--- config.mk ---
export PLATFORM = ihp-sg13g2
export DESIGN_NAME = keypad_tick_display_unit_flat
export DESIGN_NICKNAME = d
export VERILOG_FILES = /design/src/rtl/keypad_tick_display_unit_if.sv /design/src/rtl/keypad_tick_display_unit.sv /design/src/flat_wrapper.sv
export SDC_FILE = /design/constraint.sdc
export NUM_CORES = 1
export LEC_CHECK = 0
export BUFFER_PORTS_ARGS = -buffer_cell sg13g2_buf_2
export CAP_MARGIN = 25
export CORE_ASPECT_RATIO = 1.75
export CORE_MARGIN = 25
export CORE_UTILIZATION = 35
export DETAILED_ROUTE_END_ITERATION = 8
export GPL_ROUTABILITY_DRIVEN = 1
export GPL_TIMING_DRIVEN = 0
export PLACE_DENSITY = 0.65
export SYNTH_ARGS = -nofsm -noshare
export SYNTH_HDL_FRONTEND = slang
export SYNTH_SLANG_ARGS = --single-unit
--- constraint.sdc ---
create_clock -name clk -period 2.1 [get_ports clk]
set_input_delay 0.105 -clock clk [delete_from_list [all_inputs] [get_ports clk]]
set_output_delay 0.105 -clock clk [all_outputs]
set_load 0.02 [all_outputs]
--- src/rtl/keypad_tick_display_unit_if.sv ---
// Bundles the divider, display and key-matrix signals of the keypad/tick/display block.
// The master side drives the controls and the matrix rows; the slave side is the block itself.
interface keypad_tick_display_unit_if;
  logic [27:0] counter_max;
  logic        div_enable;
  logic [27:0] counter;
  logic        tick;
  logic [3:0]  binary;
  logic        dec_enable;
  logic [6:0]  hex;
  logic [2:0]  row;
  logic [2:0]  column;
  logic [3:0]  key;
  logic        valid_key;

  modport master (
    output counter_max, div_enable, binary, dec_enable, row,
    input  counter, tick, hex, column, key, valid_key
  );

  modport slave (
    input  counter_max, div_enable, binary, dec_enable, row,
    output counter, tick, hex, column, key, valid_key
  );
endinterface

--- src/rtl/keypad_tick_display_unit.sv ---
// Shared I/O block for the whack-a-mole game: a tick divider, a 7-segment digit register,
// and a debounced 3x3 key-matrix scanner. The three parts share only clock and reset.
module keypad_tick_display_unit #(
  parameter int SCAN_CYCLES    = 50_000,
  parameter int DEBOUNCE_SCANS = 3
) (
  input  logic clk,
  input  logic reset,
  keypad_tick_display_unit_if.slave bus
);

  localparam int SW = $clog2(SCAN_CYCLES);
  localparam int DW = $clog2(DEBOUNCE_SCANS + 1);
  localparam logic [SW-1:0] SCAN_LAST = SW'(SCAN_CYCLES - 1);
  localparam logic [DW-1:0] DEB_MAX   = DW'(DEBOUNCE_SCANS);

  function automatic logic [6:0] segPattern(input logic [3:0] value);
    case (value)
      4'd0:    segPattern = 7'b1000000;
      4'd1:    segPattern = 7'b1111001;
      4'd2:    segPattern = 7'b0100100;
      4'd3:    segPattern = 7'b0110000;
      4'd4:    segPattern = 7'b0011001;
      4'd5:    segPattern = 7'b0010010;
      4'd6:    segPattern = 7'b0000010;
      4'd7:    segPattern = 7'b1111000;
      4'd8:    segPattern = 7'b0000000;
      4'd9:    segPattern = 7'b0010000;
      default: segPattern = 7'b1111111;
    endcase
  endfunction

  function automatic logic [3:0] keyIndex(input logic [8:0] snap);
    keyIndex = 4'd0;
    for (int i = 0; i < 9; i++) begin
      if (snap[i]) keyIndex = 4'(i);
    end
  endfunction

  logic [27:0]   counterQ, counterD;
  logic [6:0]    hexQ, hexD;
  logic [SW-1:0] scanCntQ, scanCntD;
  logic [2:0]    columnQ, columnD;
  logic [8:0]    snapAccQ, snapAccD;
  logic [8:0]    prevSnapQ, prevSnapD;
  logic [DW-1:0] debCntQ, debCntD;
  logic          armedQ, armedD;
  logic [3:0]    keyQ, keyD;
  logic          validQ, validD;

  logic [8:0]    sampleBits;
  logic [8:0]    fullSnap;
  logic [DW-1:0] debNext;

  always_comb begin
    counterD = counterQ;
    if (bus.div_enable) begin
      counterD = (counterQ == 28'd0) ? bus.counter_max : counterQ - 28'd1;
    end
    hexD = bus.dec_enable ? segPattern(bus.binary) : hexQ;
  end

  // Bit 3*r+c of a snapshot is row r seen while column c is driven.
  always_comb begin
    sampleBits = 9'd0;
    for (int r = 0; r < 3; r++) begin
      for (int c = 0; c < 3; c++) begin
        sampleBits[3*r+c] = bus.row[r] & columnQ[c];
      end
    end
    fullSnap = snapAccQ | sampleBits;
    if (fullSnap == prevSnapQ) begin
      debNext = (debCntQ == DEB_MAX) ? DEB_MAX : debCntQ + DW'(1);
    end else begin
      debNext = DW'(1);
    end
  end

  always_comb begin
    scanCntD  = scanCntQ + SW'(1);
    columnD   = columnQ;
    snapAccD  = snapAccQ;
    prevSnapD = prevSnapQ;
    debCntD   = debCntQ;
    armedD    = armedQ;
    keyD      = keyQ;
    validD    = 1'b0;
    if (scanCntQ == SCAN_LAST) begin
      scanCntD = '0;
      columnD  = {columnQ[1:0], columnQ[2]};
      snapAccD = snapAccQ | sampleBits;
      // The sample on the last column closes a full scan and drives the debounce decision.
      if (columnQ[2]) begin
        snapAccD  = 9'd0;
        prevSnapD = fullSnap;
        debCntD   = debNext;
        if (debNext == DEB_MAX) begin
          if ($onehot(fullSnap) && armedQ) begin
            keyD   = keyIndex(fullSnap);
            validD = 1'b1;
            armedD = 1'b0;
          end else if (fullSnap == 9'd0) begin
            armedD = 1'b1;
          end
        end
      end
    end
  end

  always_ff @(posedge clk) begin
    if (reset) begin
      counterQ  <= bus.counter_max;
      hexQ      <= 7'b1111111;
      scanCntQ  <= '0;
      columnQ   <= 3'b001;
      snapAccQ  <= 9'd0;
      prevSnapQ <= 9'd0;
      debCntQ   <= '0;
      armedQ    <= 1'b1;
      keyQ      <= 4'd0;
      validQ    <= 1'b0;
    end else begin
      counterQ  <= counterD;
      hexQ      <= hexD;
      scanCntQ  <= scanCntD;
      columnQ   <= columnD;
      snapAccQ  <= snapAccD;
      prevSnapQ <= prevSnapD;
      debCntQ   <= debCntD;
      armedQ    <= armedD;
      keyQ      <= keyD;
      validQ    <= validD;
    end
  end

  assign bus.counter   = counterQ;
  assign bus.tick      = bus.div_enable && (counterQ == 28'd0);
  assign bus.hex       = hexQ;
  assign bus.column    = columnQ;
  assign bus.key       = keyQ;
  assign bus.valid_key = validQ;

endmodule

--- src/flat_wrapper.sv ---
// flat-port wrapper written by rule: the top's interface ports become plain ports
module keypad_tick_display_unit_flat 
#(
  parameter int SCAN_CYCLES    = 50_000,
  parameter int DEBOUNCE_SCANS = 3
)
  (clk, reset, bus_counter_max, bus_div_enable, bus_binary, bus_dec_enable, bus_row, bus_counter, bus_tick, bus_hex, bus_column, bus_key, bus_valid_key);
  keypad_tick_display_unit_if bus_i ();
  input  logic clk;
  input  logic reset;
  input wire logic [$bits(bus_i.counter_max)-1:0] bus_counter_max;
  input wire logic [$bits(bus_i.div_enable)-1:0] bus_div_enable;
  input wire logic [$bits(bus_i.binary)-1:0] bus_binary;
  input wire logic [$bits(bus_i.dec_enable)-1:0] bus_dec_enable;
  input wire logic [$bits(bus_i.row)-1:0] bus_row;
  output wire logic [$bits(bus_i.counter)-1:0] bus_counter;
  output wire logic [$bits(bus_i.tick)-1:0] bus_tick;
  output wire logic [$bits(bus_i.hex)-1:0] bus_hex;
  output wire logic [$bits(bus_i.column)-1:0] bus_column;
  output wire logic [$bits(bus_i.key)-1:0] bus_key;
  output wire logic [$bits(bus_i.valid_key)-1:0] bus_valid_key;
  assign bus_i.counter_max = bus_counter_max;
  assign bus_i.div_enable = bus_div_enable;
  assign bus_i.binary = bus_binary;
  assign bus_i.dec_enable = bus_dec_enable;
  assign bus_i.row = bus_row;
  assign bus_counter = bus_i.counter;
  assign bus_tick = bus_i.tick;
  assign bus_hex = bus_i.hex;
  assign bus_column = bus_i.column;
  assign bus_key = bus_i.key;
  assign bus_valid_key = bus_i.valid_key;
  keypad_tick_display_unit #(.SCAN_CYCLES(SCAN_CYCLES), .DEBOUNCE_SCANS(DEBOUNCE_SCANS)) u_core (.clk(clk), .reset(reset), .bus(bus_i));
endmodule
* Word level (Yosys, flattened, before mapping)
Memory sizes are Yosys's and may differ from the RTL's. A register that Yosys moved wholly into a read port is not among the register bits.
Cells that the tools add are included.
** Word-level totals
- Register bits after elaboration :: 73
- Memories kept :: 1
- Input bits :: 39
- Word-level logic and storage cells :: 67
- Bits in read-only memories :: 112
- Output and inout bits :: 44
** Cells by class
- Equal/unequal tests :: 5
- Mux-type cells :: 17
- Reduce and logical (&&, ||, !) cells :: 11
- $add $sub $neg :: 11
- Bitwise logic cells :: 13
** Memory list
- (name not given) :: depth 16, width 7, rd ports 1, clocked after memory_dff 1, wr ports 0, line keypad_tick_display_unit.sv:18 : case (value)
** Operator list (number)
- two-way mux 28 bit :: 3
- logical NOT 28 bit :: 1
- subtractor 28 x 1 -> 28 bit, second input constant :: 1
- adder 16 x 1 -> 16 bit, second input constant :: 1
- equality test 16 bit, second input constant :: 1
- adder 4 bit :: 3
- two-way mux 3 bit :: 4
- bitwise AND 1 bit :: 9
- equality test 9 bit :: 1
- logical NOT 9 bit :: 1
- two-way mux 9 bit :: 1
- bitwise OR 9 bit :: 1
- adder 1 x 1 -> 2 bit :: 4
- two-way mux 2 bit :: 4
- AND reduction 4 bit :: 2
- adder 4 x 1 -> 4 bit :: 1
- equality test 2 bit, second input constant :: 2
- equality test 4 x 1 -> 1 bit, second input constant :: 1
- two-way mux 1 bit :: 4
- two-way mux 4 bit :: 1
- nonzero test 2 bit :: 2
- OR reduction 4 bit :: 1
- NOT 1 bit :: 3
- adder 2 x 1 -> 2 bit, second input constant :: 1
- 3 further kinds :: 4

* Longest topological paths before layout
Gate-level depths: netlist of run 1.
- Depth in word-level cells :: 10
- Depth in mapped cells :: 10
- Gate-level depth less buffers :: 7

* Worst setup path after synthesis of run 1
OpenSTA, ideal clock, no wires.
- Path type :: flip-flop to flip-flop
- From :: register u_core.counterQ[0], in the netlist u_core.bus.counter[0]
- To :: register u_core.counterQ[8], in the netlist u_core.bus.counter[8]
- Arrival time :: 1.647 ns
- Cell stages (with the launch flop) :: 10
- Buffers on the path :: 2
- Setup time :: 0.119 ns
- Data required time :: 1.981 ns
- Setup slack :: 0.334 ns
- Clock period less this slack :: 1.766 ns
- Path through :: dfrbpq_1 or4_1 buf_4 nor4_2 nand4_1 nor3_2 or2_1 buf_8 o21ai_1 a21o_1
** Between the ends
- Word-level cells in the longest chain between the ends :: 4
- Elaborated cells on any way between the ends :: 5
- Classes of those cells :: add/sub (1); mux (3); reduce/logical (1)
** RTL lines
- start: declaration :: line keypad_tick_display_unit.sv:40 : logic [27:0] counterQ, counterD;
- start signal: assignment :: line keypad_tick_display_unit.sv:112 : counterQ <= bus.counter_max;
- start signal: assignment :: line keypad_tick_display_unit.sv:123 : counterQ <= counterD;
- subtractor 28 x 1 -> 28 bit / logical NOT 28 bit (equally long branches) :: line keypad_tick_display_unit.sv:58 : counterD = (counterQ == 28'd0) ? bus.counter_max : counterQ - 28'd1;
- two-way mux 28 bit * :: line keypad_tick_display_unit.sv:58
- two-way mux 28 bit * :: line keypad_tick_display_unit.sv:57 : if (bus.div_enable) begin
- two-way mux 28 bit * :: line keypad_tick_display_unit.sv:111 : if (reset) begin
Mark *: on every way between the ends. The rest lies on a longest branch, timed or not. The select of a mux whose other input is x is not followed.
A chain may end at the register's enable or synchronous reset.

* Worst setup path after layout of run 1
- From :: register u_core.counterQ[7], in the netlist u_core.bus.counter[7]
- To :: register u_core.counterQ[8], in the netlist u_core.bus.counter[8]
The elaborated chain is that of the path after synthesis.

==> results_dict.tcl, run 1 <==
set metrics [dict create \
    powerDensity_nw_per_um2 379 \
    synth_cell_types 34 \
    antenna_found_initial 0 \
    finClkSkew_ns 0.00588 \
    crit_start "u_core.bus.counter[7]" \
    num_vias 4406 \
    p_clk_frac 0.393 \
    finalWirelength_um 18900 \
    crit_path_top_delay_cell "nor3_1" \
    worstMarginPinSlew_ns 0.362 \
    hpwl_um 15400 \
    syn_to_final_growth_pct 30.2 \
    setup_ws_ns 0.221 \
    path_clk_slew_ns 0.03 \
    placed_area_um2 9770 \
    min_period_over_period 0.895 \
    p_switching_mw 0.727 \
    numCtsBuffers 17 \
    reg2reg_from "u_core.bus.counter[7]" \
    grt_max_degree 17 \
    fp.dieH_um 254 \
    coreArea_um2 23300 \
    rrSetupSlack_ns 0.22 \
    layout_commonest_cell "buf_2" \
    final_nets 805 \
    ys_ff_latch 80 \
    vias_per_cell 5.77 \
    rsz0062_at_grt "false" \
    overflow 0 \
    drv_fanout 1 \
    drv_cap 0 \
    syn_inst 547 \
    grt_usage 0.0602 \
    grt_pass1_wl_um 29100 \
    drtIter0Drc 298 \
    start_kind "flip-flop" \
    detail_route.wl_per_cell_um 24.8 \
    die_w_um 167 \
    die-area_um2 42400 \
    ff_latch_area_um2 3920 \
    p_total_mw 4.12 \
    regToRegEndpoint "u_core.bus.counter[8]" \
    rr_worst_depth 10 \
    cts_tree "done" \
    clkLatencyLatePin_ns 0.29 \
    ir_drop_uv 5840 \
    pre_cts_slack_ns -0.0663 \
    std_cell_rows 53 \
    final_cell_mix "81 x buf_2, 80 x dfrbpq_1, 80 x tiehi" \
    syn_area_um2 8360 \
    fin_util 0.467 \
    switching_share 0.176 \
    tapCellCount 0 \
    cts_root_buf "buf_8" \
    start_util 0.359 \
    crit_fanout 8 \
    setup_viol 0 \
    endpoint_kind "flip-flop" \
    slew_viol_final 0 \
    max_stage_delay_ns 0.28 \
    crit_path_end "u_core.bus.counter[8]" \
    pin_count 83 \
    worst_hold_path_type "input port to flip-flop" \
    fmax_ghz 0.532 \
    timing.hold.ws_ns 0.0152 \
    hold_violations 0 \
    comb_power_share 0.082 \
    yosysWarnings 1 \
    crit_chain "nor3_1 -> and4_2 -> nand4_1 -> buf_2 -> nor3_2 -> or2_1 -> buf_8 -> buf_16 -> buf_1 -> a21o_1" \
    setup_tns_ns 0 \
    gp_congestion 0.543 \
    drc 0 \
    htreeDepth 4 \
    ys_seq_area_frac 0.469 \
    clockBufferDepth 2 \
    path_class "flip-flop to flip-flop" \
    finalNonFillerCells 764 \
    ant_nets 0 \
    n_fill_cell 1389 \
    multi_input_comb_area_um2 3860 \
    avgSynthCellArea_um2 15.3 \
    firstDrtPassIters 4 \
    outcome "complete, but fails checks" \
    violations "max-fanout violations" \
    crit_arrival_ns 2.05 \
    p_leak_nw 838 \
    grt_pass1_vias 4361 \
    cts.sinks 80 \
    antennaDiodeCount 0 \
    pwr-share-seq 0.524 \
    fin_crit_ns 1.88 \
    p_int_mw 3.39 \
    worst_ep_required_time_ns 2.28 \
    port_buffers 77 \
    design_area_um2 10900 \
    slew-limit-headroom 0.856 \
    drive_above_1_share 0.143 \
    dp_cells 722 \
]
flip-flops by register name (all words and copies together), names as in the netlist, 2 cells and up:
register and flops:
u_core.bus.hex 7, u_core.bus.column 3, u_core.prevSnapQ 9, u_core.debCntQ 2, u_core.scanCntQ 16, u_core.snapAccQ 9, u_core.bus.key 4, u_core.bus.counter 28
layout make-up:
type | count | area share
Sequential cell | 80 | 0.360
Multi-Input combinational cell | 388 | 0.355
Timing Repair Buffer | 121 | 0.110
Clock buffer | 17 | 0.0689
Tie cell | 80 | 0.0534
Buffer | 37 | 0.0322
Inverter | 41 | 0.0205
per-layer routing:
| layer | routed length (um) | global-route usage | part of all wire |
|---|---|---|---|
| Metal4 | 886 | 0.00219 | 0.047 |
| Metal2 | 10500 | 0.163 | 0.56 |
| Metal3 | 7490 | 0.0849 | 0.40 |
| Metal5 | 0 | 0 | 0 |
synthesized netlist by cell type:
master    number  area [um2]
a21o_1        13         165
o21ai_1       40         363
nor4_1        11         120
or4_1          5        72.6
buf_8          2        47.2
or2_2          2        21.8
nand4_1        6        65.3
a221oi_1       7         102
inv_1         41         223
or2_1          8        72.6
and4_2         1        16.3
nor2_1        52         377
a21oi_1       41         372
nor3_2         1        16.3
xnor2_1       25         363
nor4_2         2        43.5
nand2_1       44         319
mux2_1         6         109
buf_2          2        18.1
and3_1         6        76.2
buf_1         31         225
buf_4          1        14.5
a22oi_1       20         217
and4_1         3        43.5
buf_16         1        45.4
nand2b_1       5        45.4
tiehi          1        7.26
or3_1          1        12.7
nor3_1        17         154
nand3_1       31         281
xor2_1        10         145
and2_1        18         163
nor2b_1       13         118
dfrbpq_1      80        3920
worst max-delay path: cells and delay by family (launching register included):
family | cells | cell delay [ns]
flip-flops | 1 | 0.23
AO/OA/AOI/OAI | 1 | 0.15
buffers and inverters | 4 | 0.46
AND/OR/NAND/NOR | 5 | 0.92
kinds of logic (layout without fill, tap and decap cells):
kind of cell,after synthesis,after routing,synth area share
simple gates,226,226,0.242
compound gates,121,121,0.146
flops,80,80,0.469
buf+inv,78,216,0.0686
xor+xnor,35,35,0.0608
mux,6,6,0.0130
other cells,1,80,0.000869
power by group through the flow:
stage | Combinational [mW] | Sequential, mW | Clock (mW)
final | 0.338 | 2.16 | 1.62
after global routing | 0.373 | 2.17 | 1.70
after CTS | 0.336 | 2.16 | 1.65
after detailed placement | 0.314 | 2.18 | 0
after global placement | 0.302 | 2.17 | 0
after floorplan | 0.151 | 2.20 | 0
worst min-delay path by stage:
stage | end | slack [ns] | depth (start not counted) | from
finish | u_core.snapAccQ[6] | 0.02 | 3 | bus_row[2]
global route | u_core.bus.counter[9] | 0.003 | 3 | bus_counter_max[9]
CTS | u_core.bus.counter[9] | 0.00006 | 3 | bus_counter_max[9]
detailed placement | u_core.bus.counter[24] | 0.28 | 3 | bus_counter_max[24]
global placement | u_core.bus.counter[22] | 0.28 | 3 | bus_counter_max[22]
floorplan | u_core.bus.counter[12] | 0.21 | 2 | bus_counter_max[12]
timing repair:
| action | in CTS | in global routing |
|---|---|---|
| setup buffers | 2 | 4 |
| resized for setup | 0 | 1 |
| setup endpoints to repair | 8 | 12 |
| gates cloned | 0 | 0 |
| hold buffers | 18 | 1 |
| endpoints found under the hold margin | 18 | 1 |
| pin swaps | 1 | 1 |
(Power assumes the default switching activity.)
==> inputs of run 2 (changes only) <==
--- a/config.mk
+++ b/config.mk
@@ -5,7 +5,7 @@
 export SDC_FILE = /design/constraint.sdc
 export NUM_CORES = 1
 export LEC_CHECK = 0
-export BUFFER_PORTS_ARGS = -buffer_cell sg13g2_buf_2
+export BUFFER_PORTS_ARGS = -buffer_cell sg13g2_buf_4
 export CAP_MARGIN = 25
 export CORE_ASPECT_RATIO = 1.75
 export CORE_MARGIN = 25
==> results_dict.tcl, run 2 (same netlist as run 1, synthesis figures left out) <==
set metrics [dict create \
    setup_ws_ns 0.196 \
    path_buf_inv 3 \
    slew-limit-headroom 0.866 \
    grt_pass1_vias 4382 \
    crit_family "simple AND/OR/NAND/NOR gates" \
    min_period_over_period 0.907 \
    p_switching_mw 0.739 \
    regToRegEndpoint "u_core.bus.key[1]" \
    drt-metal2-wl_um 10500 \
    firstDrtPassIters 5 \
    cts.sinks 80 \
    top_layer "Metal4" \
    hold_violations 0 \
    rr_worst_depth 10 \
    crit_top_cell "buf_1" \
    p_clk_frac 0.391 \
    rrSetupSlack_ns 0.20 \
    path_clk_slew_ns 0.03 \
    clkLatencyLatePin_ns 0.29 \
    grt_usage 0.0617 \
    setup_tns_ns 0 \
    setup_viol 0 \
    crit_fanout 8 \
    start_kind "flip-flop" \
    wl_metal3_um 7660 \
    clockBufferDepth 2 \
    switching_share 0.177 \
    overflow 0 \
    powerDensity_nw_per_um2 370 \
    comb_power_share 0.091 \
    worst_hold_path_type "input port to flip-flop" \
    p_total_mw 4.17 \
    final_nets 804 \
    finClkSkew_ns 0.00589 \
    crit_chain "buf_2 -> buf_1 -> a21oi_2 -> xnor2_1 -> nor4_1 -> nand3_1 -> or4_1 -> a21o_1 -> buf_1 -> mux2_1" \
    fin_crit_ns 1.90 \
    finalWirelength_um 19200 \
    pre_cts_slack_ns -0.0605 \
    path_class "flip-flop to flip-flop" \
    hpwl_um 15500 \
    final_cell_mix "80 x dfrbpq_1, 80 x tiehi, 78 x buf_4" \
    max_stage_delay_ns 0.22 \
    ir_drop_uv 8960 \
    worstMarginPinSlew_ns 0.335 \
    rsz0062_at_grt "false" \
    antennaDiodeCount 0 \
    std_cell_rows 53 \
    drc 0 \
    endpoint_kind "flip-flop" \
    worst_ep_required_time_ns 2.27 \
    gp_congestion 0.536 \
    wl_metal4_um 1060 \
    syn_to_final_growth_pct 35.0 \
    crit_path_top_delay_cell "or4_1" \
    die-area_um2 42400 \
    vias_per_cell 5.88 \
    p_int_mw 3.43 \
    port_buffers 77 \
    outcome "complete, but fails checks" \
    drv_fanout 1 \
    coreArea_um2 23300 \
    crit_arrival_ns 2.08 \
    grt_pass1_wl_um 29800 \
    detail_route.wl_per_cell_um 25.1 \
    antenna_found_initial 0 \
    violations "max-fanout violations" \
    drive_above_1_share 0.142 \
    pwr-share-seq 0.518 \
    numCtsBuffers 17 \
    hold_depth 3 \
    pin_count 83 \
    cts_tree "done" \
    cts_root_buf "buf_8" \
    htreeDepth 4 \
    fp.dieH_um 254 \
    largest_reg_flops 28 \
    die_w_um 167 \
    grt_max_degree 17 \
    whs_endpoint "u_core.bus.counter[20]" \
    tapCellCount 0 \
    start_util 0.359 \
    slew_viol_final 0 \
    drv_cap 0 \
    drtIter0Drc 300 \
    num_vias 4487 \
    p_leak_nw 821 \
    ant_nets 0 \
    hp-start "bus_counter_max[20]" \
    reg2reg_from "u_core.bus.column[0]" \
    fmax_ghz 0.525 \
]
[run 2: cell types whose count changed in the layout (fill, tap and decap cells not counted)]
cell,previous run,this run
buf_1,54,55
buf_4,1,78
dlygate4sd3_1,19,18
buf_2,81,3
[run 2: cell type report]
class                   instances  area (um2)
plain buffers                  37         350
clock buffers                  17         749
repair buffers                120        1590
multi-input cells             388        3860
fillers                      1378       12000
inverters                      41         223
tie cells                      80         581
flip-flops and latches         80        3920
[run 2: worst max path at each step]
stage / from / endpoint / slack, ns / depth (start not counted)
finish: u_core.bus.column[0] / u_core.bus.key[1] / 0.20 / 10
global route: u_core.bus.counter[23] / u_core.bus.counter[0] / 0.05 / 10
CTS: u_core.bus.counter[0] / u_core.bus.counter[8] / 0.10 / 10
detailed placement: u_core.bus.counter[0] / u_core.bus.counter[15] / -0.06 / 10
global placement: u_core.bus.counter[0] / u_core.bus.counter[8] / 0.18 / 9
floorplan: u_core.bus.counter[0] / u_core.bus.counter[8] / 0.33 / 9
[run 2: through the flow]
step                      instances  hold slack (ns)   util  area (um2)
after floorplan                 626            0.212      -        8930
after global placement          703            0.277  0.432       10000
after detailed placement        722            0.281  0.438       10200
after CTS                       758          0.00142  0.483       11200
after global routing            763          0.00502  0.485       11300
final                           763           0.0146  0.485       11300
[run 2: what timing repair did]
item	4_1_cts	5_1_grt
hold buffers	18	0
gates resized for setup	0	1
pin swaps	1	1
setup endpoints to repair	8	13
cloned	0	0
setup buffers	1	5
endpoints found under the hold margin	18	0
[run 2: worst min-delay path: stages]
cell and delay (ns):
buf_4 0.06, inv_1 0.04, a221oi_1 0.07
[run 2: power groups by stage]
stage | registers (mW) | clock network [mW] | logic, mW
2_1_floorplan | 2.20 | 0 | 0.151
3_3_place_gp | 2.18 | 0 | 0.344
3_5_place_dp | 2.18 | 0 | 0.358
4_1_cts | 2.16 | 1.66 | 0.381
5_1_grt | 2.17 | 1.72 | 0.418
6_report | 2.16 | 1.63 | 0.381
[run 2: routing by layer]
layer,up-vias,track usage
Metal1,2289,-
Metal2,2023,0.166
Metal3,175,0.0877
Metal4,0,0.00240
Metal5,-,0
